### src/rtl/pipe_hazard_fwd.sv
// Combined hazard detection and operand forwarding for the ID stage.
// A small scoreboard mirrors the DEPTH instructions downstream of ID
// (position 1 = EX ... DEPTH = last position before retirement). Each
// source of the ID instruction is resolved against it: the youngest
// in-flight writer wins. A ready writer is forwarded. A writer that is
// not ready yet (a load before LOAD_LAT) stalls ID and sends a bubble down.
module pipe_hazard_fwd #(
  parameter int XLEN     = 32,
  parameter int NREG     = 32,
  parameter int DEPTH    = 3,
  parameter int LOAD_LAT = 2,
  localparam int RW = $clog2(NREG),
  localparam int SW = $clog2(DEPTH + 1)
) (
  input  logic                  clk,
  input  logic                  rst,
  input  logic                  id_valid,
  input  logic [RW-1:0]         id_rs1,
  input  logic [RW-1:0]         id_rs2,
  input  logic                  id_rs1_used,
  input  logic                  id_rs2_used,
  input  logic [RW-1:0]         id_rd,
  input  logic                  id_rd_wen,
  input  logic                  id_is_load,
  input  logic                  flush,
  input  logic                  ext_stall,
  input  logic [XLEN-1:0]       rf_rs1data,
  input  logic [XLEN-1:0]       rf_rs2data,
  input  logic [DEPTH*XLEN-1:0] stage_data,
  output logic [XLEN-1:0]       opa,
  output logic [XLEN-1:0]       opb,
  output logic [SW-1:0]         fwd_sel1,
  output logic [SW-1:0]         fwd_sel2,
  output logic                  hold_pc,
  output logic [31:0]           stall_cnt
);

  // Scoreboard, indexed by pipeline position 1..DEPTH.
  logic [DEPTH:1]         sb_v;
  logic [DEPTH:1]         sb_wen;
  logic [DEPTH:1]         sb_ld;
  logic [DEPTH:1][RW-1:0] sb_rd;

  logic [SW-1:0] sel1;
  logic [SW-1:0] sel2;
  logic          haz1;
  logic          haz2;
  logic          hazard;
  logic          issue;

  // Dependency resolution. Positions are scanned oldest to youngest so the
  // last hit (lowest position) decides both the select and the hazard.
  always_comb begin
    sel1 = '0;
    sel2 = '0;
    haz1 = 1'b0;
    haz2 = 1'b0;
    for (int k = DEPTH; k >= 1; k--) begin
      if (sb_v[k] && sb_wen[k] && id_rs1_used && (id_rs1 != '0) &&
          (sb_rd[k] == id_rs1)) begin
        if (k >= (sb_ld[k] ? LOAD_LAT : 1)) begin
          sel1 = SW'(k);
          haz1 = 1'b0;
        end else begin
          sel1 = '0;
          haz1 = 1'b1;
        end
      end
      if (sb_v[k] && sb_wen[k] && id_rs2_used && (id_rs2 != '0) &&
          (sb_rd[k] == id_rs2)) begin
        if (k >= (sb_ld[k] ? LOAD_LAT : 1)) begin
          sel2 = SW'(k);
          haz2 = 1'b0;
        end else begin
          sel2 = '0;
          haz2 = 1'b1;
        end
      end
    end
  end

  // Operand muxes: register file unless a position is selected.
  always_comb begin
    opa = rf_rs1data;
    opb = rf_rs2data;
    for (int k = 1; k <= DEPTH; k++) begin
      if (sel1 == SW'(k)) opa = stage_data[(k-1)*XLEN +: XLEN];
      if (sel2 == SW'(k)) opb = stage_data[(k-1)*XLEN +: XLEN];
    end
  end

  assign fwd_sel1 = sel1;
  assign fwd_sel2 = sel2;
  assign hazard   = id_valid && (haz1 || haz2);
  // A taken branch discards the ID instruction, so its hazard is moot;
  // a downstream wait freezes everything regardless.
  assign hold_pc  = ext_stall || (hazard && !flush);
  assign issue    = id_valid && !hazard && !flush;

  // Scoreboard shift: the ID instruction (or a bubble) enters position 1,
  // the oldest entry retires; frozen while memory is waiting.
  always_ff @(posedge clk or posedge rst) begin
    if (rst) begin
      sb_v   <= '0;
      sb_wen <= '0;
      sb_ld  <= '0;
      sb_rd  <= '0;
    end else if (!ext_stall) begin
      for (int k = DEPTH; k >= 2; k--) begin
        sb_v[k]   <= sb_v[k-1];
        sb_wen[k] <= sb_wen[k-1];
        sb_ld[k]  <= sb_ld[k-1];
        sb_rd[k]  <= sb_rd[k-1];
      end
      sb_v[1]   <= issue;
      sb_wen[1] <= id_rd_wen;
      sb_ld[1]  <= id_is_load;
      sb_rd[1]  <= id_rd;
    end
  end

  // Saturating count of cycles lost to unresolved dependencies only.
  always_ff @(posedge clk or posedge rst) begin
    if (rst) begin
      stall_cnt <= '0;
    end else if (hazard && !flush && !ext_stall && (stall_cnt != 32'hFFFF_FFFF)) begin
      stall_cnt <= stall_cnt + 32'd1;
    end
  end

endmodule

### config.mk
export PLATFORM = ihp-sg13g2
export DESIGN_NAME = pipe_hazard_fwd
export DESIGN_NICKNAME = d
export VERILOG_FILES = /design/src/rtl/pipe_hazard_fwd.sv
export SDC_FILE = /design/constraint.sdc
export NUM_CORES = 1
export LEC_CHECK = 0
export ABC_CLOCK_PERIOD_IN_PS = 2200
export BUFFER_PORTS_ARGS = -buffer_cell sg13g2_buf_2
export CAP_MARGIN = 20
export CORE_MARGIN = 20
export CORE_UTILIZATION = 40
export DETAILED_ROUTE_END_ITERATION = 6
export PLACE_DENSITY = 0.76
export SYNTH_ARGS = -nofsm -noshare
export SYNTH_HDL_FRONTEND = slang
export SYNTH_SLANG_ARGS = --single-unit
### constraint.sdc
create_clock -name clk -period 2.2 [get_ports clk]
set_input_delay 0.44 -clock clk [delete_from_list [all_inputs] [get_ports clk]]
set_output_delay 0.44 -clock clk [all_outputs]
set_load 0.005 [all_outputs]
---- Word-level counts from Yosys, hierarchy flattened ----
Cells that the tools add are included.
operators by class
  order comparisons ....................... 3
  multiplexer cells ....................... 27
  reductions and logical operators ........ 34
  equal/unequal tests ..................... 13
  add/sub/neg operators ................... 1
operators by type and width
  operator                                                                            number
  32-bit two-way mux                                                                  6
  32-bit by 1-bit adder with 32-bit output, second input constant                     1
  32-bit != test, second input constant                                               1
  5-bit equality test                                                                 6
  1-bit logical AND                                                                   27
  2-bit two-way mux                                                                   11
  1-bit two-way mux                                                                   10
  5-bit nonzero test                                                                  2
  2-bit equality test, second input constant                                          4
  2-bit by 1-bit equality test with 1-bit output, second input constant               2
  2-bit greater-or-equal comparator, first input constant                             2
  1-bit logical NOT                                                                   3
  1-bit by 2-bit greater-or-equal comparator with 1-bit output, first input constant  1
  1-bit logical OR                                                                    2
storage, ports and cells
  logic and storage cells ................. 85
  bits of input ports ..................... 184
  register bits after elaboration ......... 56

---- Logic depth before layout (Yosys ltp) ----
Gate-level depths: netlist (run 1).
  word-level depth ........................ 12
  mapped depth ............................ 10
  mapped depth without buffers ............ 6

---- Worst setup path after synthesis (run 1) ----
No wires, ideal clock.
  path kind ............................... input to output
  from .................................... in id_rs2[3]
  to ...................................... out opb[10]
  setup slack ............................. 306 ps
  arrival time ............................ 1454 ps
  stages .................................. 8
  cell sequence ........................... buf_16 xor2_1 nor4_2 nand4_1 nor3_2 buf_8 a22oi_1 o21ai_1
on the way
  cells in the longest elaborated chain, start to end .. 10
ends and longest elaborated chain
  item                                            RTL line  source
  from (decl)                                     19        input logic [RW-1:0] id_rs2,
  5-bit nonzero test                              69        if (sb_v[k] && sb_wen[k] && id_rs2_used && (id_rs2 != '0) &&
  1-bit logical AND (2 in a row)                  69
  2-bit two-way mux (2 in a row)                  69
  2-bit two-way mux *                             69
  2-bit by 1-bit equality test with 1-bit output  88        if (sel2 == SW'(k)) opb = stage_data[(k-1)*XLEN +: XLEN];
  32-bit two-way mux (2 in a row)                 88
  32-bit two-way mux *                            88
  to (decl)                                       31        output logic [XLEN-1:0] opb,
Mark *: on every way between the ends. The rest lies on a longest branch, timed or not.

---- Worst setup path after layout (run 1) ----
  from .................................... in id_rs1[3]
  to ...................................... out opa[12]
on the way
  cells in the longest elaborated chain, start to end .. 10
ends and longest elaborated chain
  item                                            RTL line  source
  from (decl)                                     18        input logic [RW-1:0] id_rs1,
  5-bit nonzero test                              59        if (sb_v[k] && sb_wen[k] && id_rs1_used && (id_rs1 != '0) &&
  1-bit logical AND (2 in a row)                  59
  2-bit two-way mux (2 in a row)                  59
  2-bit two-way mux *                             59
  2-bit by 1-bit equality test with 1-bit output  87        if (sel1 == SW'(k)) opa = stage_data[(k-1)*XLEN +: XLEN];
  32-bit two-way mux (2 in a row)                 87
  32-bit two-way mux *                            87
  to (decl)                                       30        output logic [XLEN-1:0] opa,
Marks and branches as above.

==> results of run 1 <==
## cell type report
| cell class | instances | area (um^2) |
|---|---|---|
| clock buffer | 9 | 212 |
| clock inverter | 2 | 10.9 |
| fill | 1206 | 9450 |
| inverter | 16 | 87.1 |
| multi-input combinational | 455 | 5080 |
| sequential | 54 | 2650 |
| timing repair buffer | 373 | 3550 |
## Yosys cell counts (13+ instances only)
cell,n
o21ai_1,69
nor2b_1,67
a21oi_1,66
a22oi_1,65
dfrbpq_1,54
xor2_1,36
xnor2_1,24
buf_8,22
mux2_1,22
inv_1,16
nand2_1,16
buf_2,13
## per-layer routing
metal	track usage [%]	part of all wire, %
Metal4	0.130	4.1
Metal2	21.4	46
Metal3	16.3	50
Metal5	0	0.026
## through the flow
stage / hold WS [ns] / total power, mW / TNS [ns]
after floorplan: 0.272 / 1.63 / 0
after global placement: 0.276 / 1.83 / -0.00806
after detailed placement: 0.280 / 1.84 / -0.613
after CTS: 0.288 / 2.36 / 0
after global routing: 0.301 / 2.44 / -0.0157
final: 0.287 / 2.36 / 0
## path summary, 6_finish.rpt
check,from,end,slack [ns],cells after the start
max,id_rs1[3],opa[12],0.08,10
min,stall_cnt[3],stall_cnt[3],0.29,1
max reg2reg,sb_rd[3],stall_cnt[19],0.51,7
min reg2reg,stall_cnt[3],stall_cnt[3],0.29,1
max in group asynchronous,rst,stall_cnt[17],1.13,4
min in group asynchronous,rst,sb_rd[7],0.62,2
## timing repair
| item | 4_1_cts | 5_1_grt |
|---|---|---|
| pin swaps | 1 | 8 |
| setup endpoints to repair | 22 | 59 |
| gates resized for setup | 0 | 6 |
| setup buffers | 1 | 5 |
## cell families after synthesis
| logic type | synth area share, % |
|---|---|
| multiplexers | 4.62 |
| buffers and inverters | 11.0 |
| flip-flops | 30.6 |
| XOR/XNOR | 10.1 |
| AND/OR/NAND/NOR | 20.4 |
| AO/OA/AOI/OAI | 23.3 |
## worst max-delay path: stages
cell and delay, ns:
buf_2 0.08, xnor2_1 0.14, nand4_1 0.13, o21ai_1 0.24, nor3_2 0.11, buf_8 0.10, buf_1 0.10, a22oi_1 0.10
o21ai_1 0.11, buf_2 0.11
## power groups by stage
stage | Sequential, mW | Clock (mW) | Combinational, mW
2_1_floorplan | 1.41 | 0 | 0.216
6_report | 1.42 | 0.516 | 0.424
4_1_cts | 1.42 | 0.524 | 0.415
5_1_grt | 1.42 | 0.559 | 0.458
3_3_place_gp | 1.43 | 0 | 0.407
3_5_place_dp | 1.43 | 0 | 0.412
## flip-flops by register name (all words and copies together) (netlist names)
register and count:
sb_wen 3, sb_ld 1, sb_v 3, stall_cnt 32
sb_rd 15
==> flow_summary_export.csv, run 1 <==
group,metric,value,unit
placed_design,place_ws,-0.0474,ns
floorplanning,die-area,0.0350,mm^2
clock_tree,cts_tree,"done",
yosys,synth.area.top_cells,"dfrbpq_1, a22oi_1, o21ai_1",
drt,wl_per_cell,29.3,um
final_layout,final_common_cell,"buf_2",
drt,num_vias,5551,
clock_tree,cts_root_buf,"buf_8",
final_layout,layout.nets,1093,
power,p_comb_share,18.0,%
sta,setup_viol,0,
critical_path,worstPathMaxFanout,8,
placed_design,placed_area,0.0112,mm^2
drt,drt_pass1_iterations,5,
yosys,ys_seq_area_share,30.6,%
power,powerDensity,204,mW/mm^2
yosys,netlist_area,0.00865,mm^2
grt,gr-total-overflow,0,
yosys,synth_seq_cells,54,
sta,period_share,96.3,%
yosys,syn-num-nets,759,
placed_design,dp_hpwl,23300,um
final_layout,stdcell_count,909,
sta,setup_slack,0.0823,ns
power,power.share.switching,18.8,%
final_layout,final_cell_mix,"buf_2, o21ai_1, nor2b_1",
power,power.net_switching,0.445,mW
critical_path,cp.required,1.76,ns
placed_design,dp_cells,892,
grt,grt_max_degree,9,
drt,via_per_inst,6.11,
power,seqPwrFrac,60.1,%
critical_path,worstSetupStartpointType,"primary input",
flow_run,maxCapViolCount,0,
floorplanning,io_pins,285,
drt,dr.first_iter.drc_count,441,
floorplanning,die_w,187,um
clock_tree,cts_buffer_depth,2,
drt,wl_metal3,13400,um
grt,grt_pass1_wl,37200,um
worst_hold_path,hp-class,"flop to flop",
floorplanning,die_h,187,um
yosys,synth_ff_type,"dfrbpq_1",
sta,final_hold_viol_count,0,
yosys,syn_inst,575,
final_layout,syn_to_final_growth,34.0,%
yosys,synth_area_leader_cell,"dfrbpq_1",
drt,wl_metal4,1090,um
drt,drc,0,
power,clkPwrFrac,21.9,%
clock_tree,cts_hold_buffers,0,
clock_tree,clkLatencyLatePin,0.17,ns
sta,drv_slew,0,
final_layout,fin_area,0.0116,mm^2
floorplanning,core,0.0210,mm^2
clock_tree,htreeDepth,3,
clock_tree,clkSinkCount,54,
yosys,ys_types,34,
clock_tree,clkSlewWorstSetupHoldPaths,0.03,ns
yosys,ys.warnings.count,1,
floorplanning,tap-cell-count,0,
placed_design,finalWeightedCongestion,0.536,
clock_tree,cts_inserted_buffers,9,
power,irDropWorstVdd,2.23,mV
floorplanning,start_util,41.1,%
sta,max_freq,0.472,GHz
sta,finalClockSkew,0.00208,ns
critical_path,critical_path.endpoint_type,"primary output",
drt,drt-metal2-wl,12200,um
power,p_leak,666,nW
yosys,synth.avg_cell_area,15.0,um^2
sta,worst_pin_slew,0.359,ns
sta,drv_fanout,0,
final_layout,diodes,0,
final_layout,drive_gt1_share,39.6,%
power,p_int,1.91,mW
outcome,status,"complete, no violations",
final_layout,fin_util,55.1,%
placed_design,io_buffers,284,
grt,grtUsageTotal,9.34,%
drt,routed_wl,26700,um
sta,period_needed,2.12,ns
grt,antenna_found_initial,0,
critical_path,worstPathArrival,1.68,ns
sta,slew_headroom,85.7,%
yosys,yosysTopAreaCellShare,30.6,%
floorplanning,rows,38,
grt,grt_pass1_vias,5403,
drt,ant_nets,0,
critical_path,critPathKind,"primary input to primary output",
No activity file was read; power rests on OpenSTA's default activity.
==> run 2: changes to the inputs <==
- CORE_UTILIZATION: 40 -> 49
- PLACE_DENSITY: 0.76 -> 0.9
==> run 2 against run 1 <==
Compared with the run above: hold slack improved by 0.013 ns; wire length increased by 2.4%; clock power decreased by 32%; clock-buffer cell count unchanged; non-clock buffer count increased by 4; combinational power increased by 2%; clock skew increased by 0.0050 ns; worst setup slack got worse by 0.026 ns; largest cell class unchanged; largest power group unchanged.
==> flow_summary_export.csv, run 2 (synthesized netlist as in run 1, its figures left out) <==
group,metric,value,unit
grt,grt_max_degree,9,
power,irDropWorstVdd,3.59,mV
worst_hold_path,hp-start,"stall_cnt[3]",
placed_design,io_buffers,284,
final_layout,syn_to_final_growth,34.1,%
final_layout,final_common_cell,"buf_2",
placed_design,dp_cells,891,
clock_tree,htreeDepth,3,
clock_tree,clkSlewWorstSetupHoldPaths,0.05,ns
drt,num_vias,5669,
clock_tree,cts_root_buf,"buf_4",
outcome,status,"complete, no violations",
grt,antenna_found_initial,0,
sta,drv_fanout,0,
critical_path,path_delay_family,"buffers and inverters",
floorplanning,io_pins,285,
critical_path,cp_slowest_stage_delay,0.22,ns
final_layout,largest-register,"stall_cnt",
drt,dr.first_iter.drc_count,346,
sta,setup_slack,0.0559,ns
drt,wl_per_cell,29.9,um
sta,slew_headroom,84.8,%
sta,setup_viol,0,
worst_hold_path,hold_depth,1,
sta,max_freq,0.466,GHz
clock_tree,cts_inserted_buffers,9,
sta,worst_pin_slew,0.380,ns
final_layout,reg_top3,"stall_cnt (32), sb_rd (15)",
final_layout,final_cell_mix,"buf_2, o21ai_1, nor2b_1",
placed_design,place_ws,0.0176,ns
sta,final_hold_viol_count,0,
drt,drc,0,
final_layout,layout.nets,1097,
floorplanning,start_util,50.8,%
floorplanning,die_w,173,um
critical_path,worstRegToRegCells,8,
critical_path,cp_cell_sequence,"buf_2, or2_1, a221oi_1, and3_1, buf_8, buf_8, buf_1, a21oi_1, o21ai_1, buf_2",
drt,routed_wl,27300,um
clock_tree,clkSinkCount,54,
floorplanning,tap-cell-count,0,
critical_path,critPathKind,"primary input to primary output",
critical_path,r2r-end,"stall_cnt[18]",
worst_hold_path,min_to,"stall_cnt[3]",
power,p_leak,425,nW
critical_path,cp_slowest_cell,"a221oi_1",
sta,period_share,97.5,%
drt,via_per_inst,6.21,
final_layout,largest_reg_flops,32,
placed_design,finalWeightedCongestion,0.658,
critical_path,cp.required,1.76,ns
critical_path,worstSetupStartpointType,"primary input",
drt,ant_nets,0,
floorplanning,core,0.0170,mm^2
clock_tree,cts_hold_buffers,0,
clock_tree,clkLatencyLatePin,0.23,ns
critical_path,r2r_start,"stall_cnt[1]",
final_layout,stdcell_count,913,
grt,grt_pass1_vias,5360,
placed_design,dp_hpwl,23600,um
floorplanning,die-area,0.0299,mm^2
sta,drv_slew,0,
drt,drt_pass1_iterations,5,
worst_hold_path,hp-class,"flop to flop",
critical_path,cp_num_buf_inv,5,
final_layout,drive_gt1_share,39.2,%
critical_path,r2r_setup_slack,0.42,ns
power,powerDensity,190,mW/mm^2
critical_path,worstPathArrival,1.70,ns
sta,whs,0.300,ns
sta,period_needed,2.14,ns
critical_path,worstPathMaxFanout,8,
clock_tree,cts_tree,"done",
final_layout,diodes,0,
floorplanning,die_h,173,um
clock_tree,cts_buffer_depth,2,
sta,finalClockSkew,0.00704,ns
grt,gr-total-overflow,0,
floorplanning,rows,34,
grt,grt_pass1_wl,39800,um
critical_path,critical_path.endpoint_type,"primary output",
flow_run,maxCapViolCount,0,
grt,grtUsageTotal,11.7,%
==> run 2: cell count changes in the layout (fill, tap and decap cells not counted) <==
cell      change
and3_1        +1
and3_2        -1
buf_1         +9
buf_16        -1
buf_2         -8
buf_4         +5
buf_8         -1
dfrbpq_1      -3
dfrbpq_2      +3
nor4_1        -1
nor4_2        +1
==> run 2: worst register-to-register path: stages (launching register included) <==
cell	delay (ns)
dfrbpq_1	0.23
and4_1	0.24
nand4_1	0.14
buf_1	0.16
or2_2	0.19
nor4_2	0.31
buf_1	0.19
nand2_1	0.08
xnor2_1	0.11
==> run 2: layout make-up <==
cell class / count / area [um^2]
Clock inverter: 2 / 10.9
Sequential cell: 54 / 2650
Fill cell: 858 / 5430
Inverter: 16 / 87.1
Timing Repair Buffer: 377 / 3630
Multi-Input combinational cell: 455 / 5090
Clock buffer: 9 / 131
==> run 2: power breakdown <==
group / internal (mW) / switching (mW)
sequential: 1.37 / 0.0525
clock: 0.154 / 0.197
combinational: 0.244 / 0.188
==> run 2: stage by stage <==
step	total power, mW	instance area, um^2	util (%)	setup TNS (ns)
CTS	2.19	11500	67.3	0
floorplan	1.63	8650	-	0
global route	2.27	11600	68.1	-0.0248
finish	2.20	11600	68.1	0
detailed placement	1.84	11300	66.4	0
global placement	1.83	11300	66.4	0
==> run 2: routing by layer <==
layer	GRT usage (%)	share of wire, %	vias to the layer above	wire length, um
Metal5	0	0.029	-	8
Metal4	0.225	4.5	2	1240
Metal2	27.7	48	2639	13000
Metal3	19.7	48	223	13100
Metal1	-	-	2805	-
==> run 2: timing repair <==
item,in CTS,in global routing
resized for setup,0,12
setup buffers,0,11
setup endpoints to repair,0,54
==> run 2: how the worst max path moves through the flow <==
| stage | startpoint | to | cells after the start |
|---|---|---|---|
| after floorplan | id_rs2[3] | opb[10] | 8 |
| after global placement | id_rs2[3] | opb[28] | 10 |
| after detailed placement | id_rs2[3] | opb[2] | 10 |
| after CTS | id_rs2[3] | opb[2] | 10 |
| after global routing | id_rs2[2] | opb[4] | 11 |
| final | id_rs1[1] | opa[16] | 10 |
